$ cat config.mk
export PLATFORM = asap7
export DESIGN_NAME = alipi_aprox_logit_flat
export DESIGN_NICKNAME = d
export VERILOG_FILES = /design/src/rtl/logit_pkg.sv /design/src/rtl/alipi_aprox_logit_if.sv /design/src/rtl/logit_norm.sv /design/src/rtl/alipi_aprox_logit.sv /design/src/flat_wrapper.sv
export SDC_FILE = /design/constraint.sdc
export NUM_CORES = 1
export LEC_CHECK = 0
export BUFFER_PORTS_ARGS = -buffer_cell BUFx4_ASAP7_75t_R
export CAP_MARGIN = 20
export CORE_AREA = 1 1 10.6 7
export CORNER = BC
export CTS_CLUSTER_SIZE = 12
export DETAILED_ROUTE_END_ITERATION = 7
export DIE_AREA = 0 0 11.6 8
export GPL_TIMING_DRIVEN = 0
export PLACE_DENSITY_LB_ADDON = 0.15
export SLEW_MARGIN = 0
export SYNTH_ARGS = -nofsm -noshare
export SYNTH_HDL_FRONTEND = slang
export SYNTH_SLANG_ARGS = --single-unit
$ cat constraint.sdc
# times in ps, capacitances in fF
create_clock -name clk -period 219 [get_ports clk]
set_input_delay 10.95 -clock clk [delete_from_list [all_inputs] [get_ports clk]]
set_output_delay 10.95 -clock clk [all_outputs]
set_load 3 [all_outputs]
$ cat src/rtl/logit_pkg.sv
// Shared Q8.8 constants and FSM state codes for the alipi_aprox_logit inverse-sigmoid block.
package logit_pkg;

  localparam logic [1:0] IDLE = 2'd0;
  localparam logic [1:0] NORM = 2'd1;
  localparam logic [1:0] CALC = 2'd2;
  localparam logic [1:0] DONE = 2'd3;

  localparam logic [15:0] Q_ONE     = 16'h0100;
  localparam logic [15:0] Q_HALF    = 16'h0080;
  localparam logic [15:0] Q_QUARTER = 16'h0040;
  localparam logic [15:0] SAT_POS   = 16'h0800;
  localparam logic [15:0] SAT_NEG   = 16'hF800;

endpackage

$ cat src/rtl/alipi_aprox_logit_if.sv
// Valid/ready request and response bundle for alipi_aprox_logit.
interface alipi_aprox_logit_if;

  logic        in_valid;
  logic        in_ready;
  logic [15:0] y_i;
  logic        out_valid;
  logic        out_ready;
  logic [15:0] x_o;
  logic        sat_o;

  modport master (
    output in_valid, y_i, out_ready,
    input  in_ready, out_valid, x_o, sat_o
  );

  modport slave (
    input  in_valid, y_i, out_ready,
    output in_ready, out_valid, x_o, sat_o
  );

endinterface

$ cat src/rtl/logit_norm.sv
// Normalizer step: doubles t until it exceeds a quarter, counting shifts in n.
// LOGIT_FAST_NORM_EN selects a single-step priority-encoder version.
module logit_norm
  import logit_pkg::*;
(
  input  logic [8:0] t,
  input  logic [2:0] n,
  output logic [8:0] t_next,
  output logic [2:0] n_next,
  output logic       done
);

`ifdef LOGIT_FAST_NORM_EN
  logic [2:0] shift;

  // Largest shift whose predecessor is still <= 0x40 is the smallest one that clears it.
  always_comb begin
    shift = 3'd0;
    for (int i = 1; i <= 7; i++) begin
      if (({7'd0, t} << (i - 1)) <= Q_QUARTER) shift = 3'(i);
    end
  end

  assign t_next = t << shift;
  assign n_next = n + shift;
  assign done   = 1'b1;
`else
  assign done   = ({7'd0, t} > Q_QUARTER);
  assign t_next = done ? t : (t << 1);
  assign n_next = done ? n : (n + 3'd1);
`endif

endmodule

$ cat src/rtl/alipi_aprox_logit.sv
// Inverse PWL sigmoid: y (unsigned Q8.8 probability) -> x = logit(y) in signed Q8.8.
// Define LOGIT_FAST_NORM_EN for the single-cycle normalizer (fixed latency 3).
module alipi_aprox_logit
  import logit_pkg::*;
(
  input  logic                 clk,
  input  logic                 rst,
  alipi_aprox_logit_if.slave   bus
);

  logic [1:0]  state;
  logic [8:0]  t;
  logic [2:0]  n;
  logic        neg;
  logic [15:0] x_q;
  logic        sat_q;
  logic        out_valid_q;

  logic [8:0]  t_next;
  logic [2:0]  n_next;
  logic        norm_done;
  logic [7:0]  f;
  logic [15:0] mag;
  logic [15:0] x_calc;

  logit_norm u_norm (
    .t      (t),
    .n      (n),
    .t_next (t_next),
    .n_next (n_next),
    .done   (norm_done)
  );

  // Normalized t sits in (0x40, 0x80], so the fractional part fits in 8 bits.
  assign f      = 8'((9'(Q_HALF) - t) << 2);
  assign mag    = {5'd0, n, f};
  assign x_calc = neg ? 16'(-mag) : mag;

  assign bus.in_ready  = (state == IDLE);
  assign bus.out_valid = out_valid_q;
  assign bus.x_o       = x_q;
  assign bus.sat_o     = sat_q;

  always_ff @(posedge clk or posedge rst) begin
    if (rst) begin
      state       <= IDLE;
      t           <= 9'd0;
      n           <= 3'd0;
      neg         <= 1'b0;
      x_q         <= 16'h0000;
      sat_q       <= 1'b0;
      out_valid_q <= 1'b0;
    end else begin
      case (state)
        IDLE: begin
          if (bus.in_valid) begin
            neg <= (bus.y_i < Q_HALF);
            t   <= (bus.y_i < Q_HALF) ? bus.y_i[8:0] : (9'(Q_ONE) - bus.y_i[8:0]);
            n   <= 3'd0;
            if (bus.y_i == 16'h0000) begin
              x_q   <= SAT_NEG;
              sat_q <= 1'b1;
              state <= DONE;
            end else if (bus.y_i >= Q_ONE) begin
              x_q   <= SAT_POS;
              sat_q <= 1'b1;
              state <= DONE;
            end else begin
              state <= NORM;
            end
          end
        end
        NORM: begin
          t <= t_next;
          n <= n_next;
          if (norm_done) state <= CALC;
        end
        CALC: begin
          x_q   <= x_calc;
          sat_q <= 1'b0;
          state <= DONE;
        end
        DONE: begin
          // out_valid lags entry into DONE by one edge; leave only once it has been seen.
          if (out_valid_q && bus.out_ready) begin
            out_valid_q <= 1'b0;
            state       <= IDLE;
          end else begin
            out_valid_q <= 1'b1;
          end
        end
        default: state <= IDLE;
      endcase
    end
  end

endmodule
$ cat src/flat_wrapper.sv
// flat-port wrapper written by rule: the top's interface ports become plain ports
module alipi_aprox_logit_flat import logit_pkg::*;
  (clk, rst, bus_in_valid, bus_y_i, bus_out_ready, bus_in_ready, bus_out_valid, bus_x_o, bus_sat_o);
  alipi_aprox_logit_if bus_i ();
  input  logic clk;
  input  logic rst;
  input wire logic [$bits(bus_i.in_valid)-1:0] bus_in_valid;
  input wire logic [$bits(bus_i.y_i)-1:0] bus_y_i;
  input wire logic [$bits(bus_i.out_ready)-1:0] bus_out_ready;
  output wire logic [$bits(bus_i.in_ready)-1:0] bus_in_ready;
  output wire logic [$bits(bus_i.out_valid)-1:0] bus_out_valid;
  output wire logic [$bits(bus_i.x_o)-1:0] bus_x_o;
  output wire logic [$bits(bus_i.sat_o)-1:0] bus_sat_o;
  assign bus_i.in_valid = bus_in_valid;
  assign bus_i.y_i = bus_y_i;
  assign bus_i.out_ready = bus_out_ready;
  assign bus_in_ready = bus_i.in_ready;
  assign bus_out_valid = bus_i.out_valid;
  assign bus_x_o = bus_i.x_o;
  assign bus_sat_o = bus_i.sat_o;
  alipi_aprox_logit u_core (.clk(clk), .rst(rst), .bus(bus_i));
endmodule
**Word level (Yosys, flattened, before mapping)**

Index checks and enable logic that the tools add are counted.

- Logic and storage cells: 54
- Register bits: 33
- Bits of input ports: 20

- Mux-type cells: 23
- Eq/ne operators: 8
- Magnitude comparators: 3
- Add/subtract/negate cells: 4
- Reductions and logical operators: 9

Operator list:

| operator | number |
|---|---|
| $mux 16 | 4 |
| $pmux 16 s2 | 1 |
| $mux 9 | 3 |
| $pmux 9 s2 | 1 |
| $ge 16x9->1 const B | 1 |
| $logic_not 16->1 | 1 |
| $lt 16x8->1 const B | 1 |
| $neg 11->16 | 1 |
| $mux 2 | 5 |
| $gt 9x7->1 const B | 1 |
| $reduce_and 3->1 | 3 |
| $sub 9x9->9 const A | 1 |
| $pmux 2 s4 | 1 |
| $mux 3 | 2 |
| $ne 2x2->1 const B | 3 |
| $pmux 3 s2 | 1 |
| $sub 1x6->6 const A | 1 |
| $eq 2x2->1 const B | 2 |
| $mux 1 | 4 |
| $reduce_bool 2->1 | 2 |
| $add 3x1->3 const B | 1 |
| $ne 3x1->1 const B | 1 |
| $eq 2x1->1 const B | 1 |
| $logic_not 2->1 | 1 |
| 4 further kinds | 4 |

**Depth between registers and ports, before layout**

Gate-level depths: netlist (run 1).

- Depth after elaboration: 5
- Depth in mapped cells: 8

**By module**

Synthesis (run 1) repeated with hierarchy kept, for this count alone.

- Cells, all modules: 228
- Area total of the unflattened synthesis: 29.131 µm²

Modules (own cells, without submodules):

| module | cells each | area an instance (µm²) | instances |
|---|---|---|---|
| alipi_aprox_logit | 186 | 24.961 | 1 |
| logit_norm | 42 | 4.170 | 1 |

**Worst setup path after synthesis (run 1)**

Ideal clock, no wire load.

- Path type: register -> register
- Start point: register u_core.state[0]
- End point: register u_core.t[4]
- Setup slack: 15.8 ps
- Stages on the path, launching flop included: 9
- Buffers on the path: 3
- Arrival: 187.7 ps
- Cells stage by stage: DFFASRHQNx1 > BUFx2 > AND3x1 > BUFx3 > AO31x2 > NAND2x1 > BUFx2 > AO21x1 > OAI22x1

- Longest elaborated chain between the ends: 3
- Elaborated cells between the ends (all ways): 7
- Those cells by class: eq/ne (3); mux (1); reduce/logical (3)

RTL lines:

| element | line | RTL |
|---|---|---|
| from (decl) | alipi_aprox_logit.sv:11 | `logic [1:0] state;` |
| from (signal assigned) | alipi_aprox_logit.sv:46 | `state <= IDLE;` |
| from (signal assigned) | alipi_aprox_logit.sv:63 | `state <= DONE;` |
| from (signal assigned) | alipi_aprox_logit.sv:67 | `state <= DONE;` |
| $eq 2x1->1 or $logic_not 2->1 (tied branches) | alipi_aprox_logit.sv:54 | `case (state)` |
| $ne 2x2->1 (no source line) or $reduce_bool 2->1 (tied branches) | n/a |  |
| $reduce_and 3->1 (no source line) | n/a |  |
| to (signal assigned) | alipi_aprox_logit.sv:58 | `t <= (bus.y_i < Q_HALF) ? bus.y_i[8:0] : (9'(Q_ONE) - bus.y_i[8:0]);` |
| to (signal assigned) | alipi_aprox_logit.sv:74 | `t <= t_next;` |
| to (decl) | alipi_aprox_logit.sv:12 | `logic [8:0] t;` |

Parallel ways exist; a longest one is shown, timed or not.
A chain may end at the register's enable or synchronous reset.

**Final worst setup path (run 1)**

- Start point: register u_core.state[1]
- End point: register u_core.t[4]

Same word-level chain as after synthesis.

==> results.yml, run 1 <==
route:
  vias: 2105
  ant_nets: 0
  finalWirelength_um: 524
  drt_iter0_drc: 55
  firstDrtPassIters: 4
  drc: 0
  vias_per_cell: 6.62
  wl_per_cell_um: 1.65
power:
  powerDensity_nw_per_um2: 36200
  internal_power_uw: 728
  pwr-share-seq: 0.305
  leakagePower_nw: 18.1
  p_sw_frac: 0.407
  clock_power_share: 0.081
  switchingPower_uw: 499
  combPwrFrac: 0.614
  vdd_drop_max_v: 0.0113
floorplan:
  initial_core_util: 0.497
  die-height_um: 8
  core-area_um2: 54.2
  dieWidth_um: 11.6
  die_area_um2: 92.8
  io_pins: 39
  std_cell_rows: 21
timing:
  rsz0062_at_grt: "false"
  post-route-period-util: 0.980
  drv_slew: 0
  tns_ps: 0
  slew_headroom: 0.461
  tightest_slew_ps: 173
  finalHoldViolations: 0
  setup_viol: 0
  finClkSkew_ps: 4.60
  layout_min_cycle_time_ps: 215
  fmax_mhz: 4660
cts:
  cts.sinks: 28
  cts_tree: "done"
  clk-insertion-delay-late_ps: 39
  htree_levels: 1
  clkTransAtPathRegs_ps: 36
  cts_buffers: 3
  max-clock-path-buffers: 2
  root_buffer: "BUFx2"
job:
  drv_cap: 0
synthesis:
  synthDistinctLibCells: 36
  ys_warn_count: 1
  ys_ff_latch: 28
  synth_seq_area_share: 0.394
  syn_area_per_cell_um2: 0.133
  netlist_area_um2: 27.0
  syn_inst: 203
worst_setup_path:
  path_max_fanout: 10
  crit_path_end_kind: "flop"
  worst_ep_required_time_ps: 244
  cp-start-kind: "flop"
  critical_path_class: "reg -> reg"
  cp.arrival_ps: 240
final_layout:
  drive_gt1_frac: 0.344
  diodes: 0
  area_growth_pct: 25.9
  final_core_util: 0.626
  fin_nets: 297
  fillers: 289
run_status:
  status: "complete, no violations"
grt:
  grt_pass1_wl_um: 872
  grt_use_total: 0.0697
  grt_max_degree: 29
  overflow: 0
  grt_pass1_vias: 1929
placement:
  port_buffers: 36
  detailed_place_hpwl_um: 416
  gp_congestion: 0.530
min_path:
  hold_path_class: "in -> reg"
-- synthesized netlist by cell type (all sizes together) --
master,instances,share of area
OAI22,5,0.027
TIELO,1,0.0016
BUF,14,0.042
AND5,1,0.011
OA211,2,0.0087
XOR2,1,0.0059
AND2,10,0.032
AND4,2,0.0081
OAI21,5,0.022
AOI21,10,0.043
DFFASRHQN,28,0.39
OR4,4,0.016
OR2,2,0.0076
OA33,1,0.0054
AO31,1,0.0087
AND3,20,0.065
AOI22,2,0.011
AO32,4,0.017
NOR2,7,0.023
XNOR2,6,0.036
OR5,1,0.0043
OR3,9,0.031
INV,29,0.047
OA21,7,0.027
AO22,2,0.0097
AO21,17,0.056
AO221,2,0.011
NAND2,9,0.029
TIEHI,1,0.0016
-- sequential cells by signal, summed over array words and instances, names as in the netlist --
name,cells
u_core.t,9
u_core.state,2
u_core.bus.x_o,11
u_core.n,3
u_core.neg,1
u_core.bus.out_valid,1
u_core.bus.sat_o,1
-- metal layers --
| metal | wire length, µm | global-route usage | part of all wire | vias to the layer above |
|---|---|---|---|---|
| M1 | - | - | - | 811 |
| M2 | 217 | 0.176 | 0.41 | 1153 |
| M3 | 238 | 0.122 | 0.45 | 118 |
| M4 | 47 | 0.0256 | 0.090 | 23 |
| M5 | 21 | 0.0205 | 0.040 | 0 |
| M6 | 0 | 0 | 0 | 0 |
| M7 | 0 | 0 | 0 | - |
-- cells in the final DEF, fill, tap and decap left out, types with 2 or more instances in the layout --
cell / count
INVx1: 29
NOR2x1: 7
AOI21x1: 10
OAI22x1: 5
TIEHIx1: 28
AOI22x1: 2
AO32x1: 4
OR4x2: 2
TIELOx1: 2
NAND2x1: 9
DFFASRHQNx1: 28
AND3x1: 20
AO21x1: 16
OA21x2: 7
BUFx3: 3
BUFx2: 17
BUFx6f: 2
AO22x1: 2
OR4x1: 2
OAI21x1: 5
AND2x2: 10
OR3x1: 8
XNOR2x2: 6
AO221x1: 2
BUFx4: 36
OA211x2: 2
-- worst paths after layout --
kind | startpoint | endpoint | slack [ps] | depth (start not counted)
min in group asynchronous | rst | u_core.n[2] | 16 | 2
worst min register to register | u_core.t[8] | u_core.t[8] | 39 | 1
worst min-delay path | bus_y_i[1] | u_core.t[1] | 2 | 4
worst max-delay path | u_core.state[1] | u_core.t[4] | 4 | 8
max in group asynchronous | rst | u_core.t[5] | 175 | 2
worst max register to register | u_core.state[1] | u_core.t[4] | 4 | 8
-- kinds of logic (layout without fill, tap and decap cells) --
| logic type | count (synthesis) | after routing | share of synthesized area |
|---|---|---|---|
| AO/OA/AOI/OAI | 58 | 58 | 0.246 |
| XOR/XNOR | 7 | 7 | 0.0416 |
| buffers and inverters | 43 | 88 | 0.0887 |
| flip-flops | 28 | 28 | 0.394 |
| other | 2 | 30 | 0.00324 |
| AND/OR/NAND/NOR | 65 | 65 | 0.227 |
-- repair_timing --
| item | in CTS | in global routing |
|---|---|---|
| setup endpoints to repair | 3 | 3 |
| setup buffers | 0 | 0 |
| hold buffers | 5 | 0 |
| cloned | 0 | 0 |
| endpoints found under the hold margin | 5 | 0 |
| gates resized for setup | 1 | 2 |
-- worst max-delay path, cell delays in order, from the launching register on --
cell and delay [ps]:
DFFASRHQNx1 45, BUFx3 22, AND3x1 20, BUFx3 19, AO31x2 25, NAND2x1 16, BUFx6f 21, AO21x1 18
OAI22x1 11
-- final cells by class --
type | instances | area [µm²] | area share
inverter | 29 | 1.27 | 0.0374
timing repair buffer | 41 | 4.04 | 0.119
buffer | 14 | 1.21 | 0.0357
clock buffer | 4 | 0.394 | 0.0116
tie | 30 | 1.31 | 0.0387
sequential | 28 | 10.6 | 0.313
tap | 42 | 1.22 | 0.0361
multi-input combinational | 130 | 13.9 | 0.409
-- per-stage QoR --
step                std cells  cell area, µm²  power [mW]  hold slack, ps  setup WS, ps
floorplan                 231            28.2       0.958            14.8          15.8
global placement          309            33.1        1.12            37.9          2.30
detailed placement        309            33.1        1.12            38.5          2.35
CTS                       318            33.9        1.22            2.16         0.417
global route              318            33.9        1.27            1.03         0.317
finish                    318            33.9        1.23            1.86          4.31
-- power by group through the flow --
stage          clock [mW]  combinational, mW  sequential (mW)
2_1_floorplan           0              0.588            0.370
4_1_cts            0.0990              0.751            0.374
3_3_place_gp            0              0.738            0.378
6_report           0.0994              0.753            0.374
3_5_place_dp            0              0.743            0.380
5_1_grt             0.104              0.782            0.379
No activity file was read; power rests on OpenSTA's default activity.
==> run 2, diff against run 1 <==
Settings changed: CORE_AREA 1 1 10.6 7 to 1 1 11 7.3, DIE_AREA 0 0 11.6 8 to 0 0 12 8.3, SYNTH_HIERARCHICAL set to 1, SYNTH_MINIMUM_KEEP_SIZE set to 0.
Clock period 219 ps to 260 ps, I/O delays scaled along.
==> results.yml, run 2 <==
worst_setup_path:
  r2r-end: "u_core/t[3]"
  worst_ep_required_time_ps: 301
  max_stage_delay_ps: 56
  cp.arrival_ps: 259
  regToRegSetupSlack_ps: 42
  critical_path_class: "reg -> reg"
  cp_slowest_cell: "DFFASRHQNx1"
  worstPathCellList: "INVx1 -> OR4x2 -> BUFx6f -> OAI21x1 -> INVx4 -> AO21x2 -> AO32x1 -> AO21x1"
  path_max_fanout: 8
  reg2reg_depth: 8
  setup.worst_path.end: "u_core/t[3]"
  crit_path_end_kind: "flop"
  startpoint: "u_core/t[0]"
  reg2reg_from: "u_core/t[0]"
  cp-start-kind: "flop"
cts:
  clk-insertion-delay-late_ps: 40
  cts-resized-gates: 0
  clkTransAtPathRegs_ps: 36
  hold_buffers: 0
  cts_buffers: 3
  cts.sinks: 28
  htree_levels: 1
  cts_tree: "done"
  max-clock-path-buffers: 2
  cts_setup_buffers: 0
  root_buffer: "BUFx2"
floorplan:
  std_cell_rows: 23
  dieWidth_um: 12
  die-height_um: 8.30
  die_area_um2: 99.6
  initial_core_util: 0.472
  io_pins: 39
  core-area_um2: 61.7
synthesis:
  netlist_area_um2: 29.1
  synth_seq_area_share: 0.364
  syn_area_per_cell_um2: 0.128
  synthFlopType: "DFFASRHQNx1"
  synth-async-reset-ratio: 1.00
  synthAdderAreaFrac: 0
  ys_ff_latch: 28
  synthDistinctLibCells: 35
  yosys.area_share.simple: 0.195
  synth_top_area_frac: 0.364
  ys_warn_count: 34
  synth_compound_area_frac: 0.253
  synth_common_cells: "38 x INVx1, 28 x DFFASRHQNx1, 23 x AO21x1"
  yosys.area_share.xor_xnor: 0.0781
  syn_inst: 228
  synth_comb_area_leader: "compound AO/OA/AOI/OAI gates"
  synth_top_area_cell: "DFFASRHQNx1"
  synthTopCellsByArea: "DFFASRHQNx1 36%, AO21x1 6.9%, XNOR2x2 6.6%"
  yosys.cell_count.top_type: "INVx1"
timing:
  drv_slew: 0
  post-route-period-util: 0.839
  fmax_mhz: 4580
  finClkSkew_ps: 3.88
  tns_ps: 0
  tightest_slew_ps: 179
  slew_headroom: 0.441
  rsz0062_at_grt: "false"
  finalHoldViolations: 0
  setup_viol: 0
  layout_min_cycle_time_ps: 218
placement:
  detailed_place_hpwl_um: 455
  port_buffers: 36
  gp_congestion: 0.507
route:
  drt_iter0_drc: 81
  vias: 2254
  vias_per_cell: 6.59
  wl_m4_um: 51
  firstDrtPassIters: 3
  ant_nets: 0
  wl_m3_um: 244
  finalWirelength_um: 574
  wl_per_cell_um: 1.68
  drc: 0
  m2_length_um: 260
grt:
  overflow: 0
  grt_pass1_wl_um: 949
  grt_pass1_vias: 2054
  grt_max_degree: 29
  grt_use_total: 0.0723
power:
  powerDensity_nw_per_um2: 27500
  leakagePower_nw: 19.3
  vdd_drop_max_v: 0.0143
run_status:
  status: "complete, no violations"
job:
  drv_cap: 0
final_layout:
  largest_reg_flops: 11
  layout_commonest_cell: "INVx1"
  final_core_util: 0.578
  diodes: 0
  fin_nets: 317
  drive_gt1_frac: 0.338
  area_growth_pct: 22.4
  mostFrequentLayoutCells: "38 x INVx1, 36 x BUFx4, 28 x DFFASRHQNx1, 28 x TIEHIx1, 23 x AO21x1"
min_path:
  hold_path_class: "in -> reg"
[run 2: cell types whose count changed after synthesis, moves of 3 or more]
cell | before | now
AND3x1 | 20 | 12
AOI21x1 | 10 | 2
XNOR2x2 | 6 | 12
BUFx2 | 11 | 14
OAI22x1 | 5 | 0
AO32x1 | 4 | 15
NAND2x1 | 9 | 6
AO21x1 | 16 | 23
OR4x2 | 2 | 5
INVx1 | 29 | 38
OR3x1 | 8 | 11
[run 2: routing by layer]
| layer | vias up | part of all wire | global-route usage |
|---|---|---|---|
| M7 | - | 0 | 0 |
| M6 | 0 | 0 | 0 |
| M5 | 0 | 0.031 | 0.0143 |
| M4 | 21 | 0.089 | 0.0260 |
| M3 | 121 | 0.43 | 0.128 |
| M2 | 1222 | 0.45 | 0.186 |
| M1 | 890 | - | - |
[run 2: logic make-up after synthesis]
logic type	after synthesis
other	2
and+or+nand+nor	61
AOI/OAI and AO/OA	67
DFF	28
xor gates and xnor gates	14
buffers and inverters	56
[run 2: worst max-delay path, delay by kind of cell, from the launching register on]
| family | cells | cell delay (ps) |
|---|---|---|
| simple gates | 1 | 36 |
| flops | 1 | 56 |
| buf+inv | 3 | 50 |
| compound gates | 4 | 76 |
[run 2: worst min-delay path by stage]
stage | startpoint | to | slack [ps] | cells after the start
floorplan | bus_y_i[2] | u_core/t[2] | 26 | 2
CTS | bus_y_i[2] | u_core/t[2] | 0.3 | 3
detailed placement | u_core/t[8] | u_core/t[8] | 39 | 1
global placement | u_core/t[7] | u_core/t[7] | 38 | 1
global route | bus_y_i[2] | u_core/t[2] | 0.1 | 3
finish | bus_y_i[2] | u_core/t[2] | 0.7 | 3
[run 2: through the flow]
step	cell area (µm²)	setup WS [ps]	total power, mW	std cells	hold WS, ps
floorplan	30.4	57.0	0.778	256	26.4
global placement	35.4	44.9	0.908	338	38.2
detailed placement	35.4	45.2	0.913	338	38.7
CTS	35.7	43.6	0.981	342	0.305
global route	35.7	37.3	1.02	342	0.0995
finish	35.7	41.9	0.980	342	0.693
[run 2: area by class of cell]
type                    instances  area [µm²]
inverters                      40        1.81
well taps                      46        1.34
repair buffers                 36        3.67
tie cells                      30        1.31
clock buffers                   3       0.219
multi-input cells             142        15.3
clock inverters                 1      0.0729
plain buffers                  16        1.31
flip-flops and latches         28        10.6
fillers                       351        26.0
[run 2: where the power goes]
part	leakage, nW	switching (mW)	internal [mW]
logic	16.0	0.320	0.317
clock network	0.179	0.0530	0.0183
registers	3.12	0.0382	0.233
==> run 3, diff against run 2 <==
Clock period 260 ps to 210 ps, I/O delays scaled along.
==> results.yml, run 3 (synthesis gave the netlist of run 2 again) <==
timing:
  finClkSkew_ps: 4.03
  layout_min_cycle_time_ps: 205
  slew_headroom: 0.440
  setup_ws_ps: 4.82
  drv_slew: 0
  rsz0062_at_grt: "false"
  post-route-period-util: 0.977
  fmax_mhz: 4870
  holdWs_ps: 1.36
  setup_viol: 0
  tightest_slew_ps: 179
  tns_ps: 0
  finalHoldViolations: 0
final_layout:
  mostFrequentLayoutCells: "37 x INVx1, 36 x BUFx4, 28 x DFFASRHQNx1, 28 x TIEHIx1, 23 x AO21x1"
  layout_commonest_cell: "INVx1"
  fin_nets: 323
  diodes: 0
  largest_reg_flops: 11
  drive_gt1_frac: 0.354
  area_growth_pct: 24.2
worst_setup_path:
  worstPathCellList: "INVx1 -> OR4x2 -> BUFx6f -> OAI21x1 -> INVx4 -> AO21x2 -> AO32x1 -> AO21x1"
  cp.buffers_inverters: 3
  cp_slowest_cell: "DFFASRHQNx1"
  cp.arrival_ps: 246
  crit_path_end_kind: "flop"
  worst_ep_required_time_ps: 251
  cp-start-kind: "flop"
  max_stage_delay_ps: 48
  critical_path_class: "reg -> reg"
  cp_top_family: "compound AO/OA/AOI/OAI gates"
  r2r-end: "u_core/t[3]"
  regToRegSetupSlack_ps: 5
  path_max_fanout: 8
  reg2reg_depth: 8
  reg2reg_from: "u_core/t[5]"
min_path:
  whs_path_depth: 3
  worst_hold_startpoint: "bus_in_valid"
  holdPathEnd: "u_core/state[0]"
  hold_path_class: "in -> reg"
cts:
  clk-insertion-delay-late_ps: 40
  cts_tree: "done"
  max-clock-path-buffers: 2
  cts.sinks: 28
  root_buffer: "BUFx2"
  clkTransAtPathRegs_ps: 38
  htree_levels: 1
  cts_buffers: 3
grt:
  grt_pass1_vias: 2075
  grt_max_degree: 29
  grt_use_total: 0.0723
  grt_pass1_wl_um: 951
  overflow: 0
floorplan:
  dieWidth_um: 12
  std_cell_rows: 23
  initial_core_util: 0.472
  core-area_um2: 61.7
  io_pins: 39
  die_area_um2: 99.6
  die-height_um: 8.30
run_status:
  status: "complete, no violations"
placement:
  pre_cts_slack_ps: -4.79
  port_buffers: 36
  detailed_place_hpwl_um: 455
  gp_congestion: 0.507
route:
  vias: 2268
  firstDrtPassIters: 4
  finalWirelength_um: 572
  drc: 0
  ant_nets: 0
  wl_per_cell_um: 1.64
  vias_per_cell: 6.52
  drt_iter0_drc: 81
power:
  powerDensity_nw_per_um2: 34000
  leakagePower_nw: 19.8
  vdd_drop_max_v: 0.0178
  finalPower_mw: 1.23
job:
  drv_cap: 0
-- run 3: changes by cell type in the layout (fill, tap and decap cells not counted), sizes merged --
| cell | delta |
|---|---|
| BUF | +6 |
-- run 3: per-layer routing --
| metal | global-route usage | wire [µm] | up-vias | share of wire |
|---|---|---|---|---|
| M1 | - | - | 902 | - |
| M2 | 0.186 | 246 | 1209 | 0.43 |
| M3 | 0.128 | 247 | 134 | 0.43 |
| M4 | 0.0252 | 61 | 23 | 0.11 |
| M5 | 0.0143 | 17 | 0 | 0.030 |
| M6 | 0 | 0 | 0 | 0 |
| M7 | 0 | 0 | - | 0 |
-- run 3: worst register-to-register path, stage by stage, from the launching register on --
cell and delay, ps:
DFFASRHQNx1 48, INVx1 18, OR4x2 36, BUFx6f 16
OAI21x1 20, INVx4 12, AO21x2 19, AO32x1 22
AO21x1 16
-- run 3: power breakdown --
| part | internal, mW | switching [mW] | total (mW) | leakage (nW) |
|---|---|---|---|---|
| sequential | 0.289 | 0.0389 | 0.327 | 3.12 |
| clock | 0.0227 | 0.0655 | 0.0882 | 0.179 |
| combinational | 0.407 | 0.409 | 0.815 | 16.5 |
| total | 0.718 | 0.513 | 1.23 | 19.8 |
-- run 3: worst max path at each step --
stage | start | to | slack [ps] | depth (start not counted)
2_1_floorplan | u_core/t[4] | u_core/t[3] | 7 | 8
3_3_place_gp | u_core/t[4] | u_core/t[3] | -5 | 8
3_5_place_dp | u_core/t[4] | u_core/t[3] | -5 | 8
4_1_cts | u_core/t[5] | u_core/t[3] | 3 | 8
5_1_grt | u_core/t[0] | u_core/t[3] | 0.07 | 8
6_report | u_core/t[5] | u_core/t[3] | 5 | 8
-- run 3: layout make-up --
cell class | count | area (µm²)
fillers | 352 | 25.5
multi-input cells | 142 | 15.3
flip-flops and latches | 28 | 10.6
repair buffers | 42 | 4.17
inverters | 40 | 1.82
well taps | 46 | 1.34
plain buffers | 16 | 1.31
tie cells | 30 | 1.31
clock buffers | 3 | 0.219
clock inverters | 1 | 0.0729
-- run 3: what timing repair did --
| item | in CTS | in global routing |
|---|---|---|
| gates resized for setup | 0 | 1 |
| pin swaps | 0 | 1 |
| endpoints found under the setup margin | 2 | 2 |
| hold endpoints to repair | 2 | 0 |
| setup buffers | 3 | 1 |
| hold buffers | 2 | 0 |
-- run 3: per-stage QoR --
stage	instance area, µm²	cells	util
floorplan	30.4	256	-
global placement	35.4	338	0.573
detailed placement	35.4	338	0.573
CTS	36.1	347	0.585
global route	36.2	348	0.586
finish	36.2	348	0.586
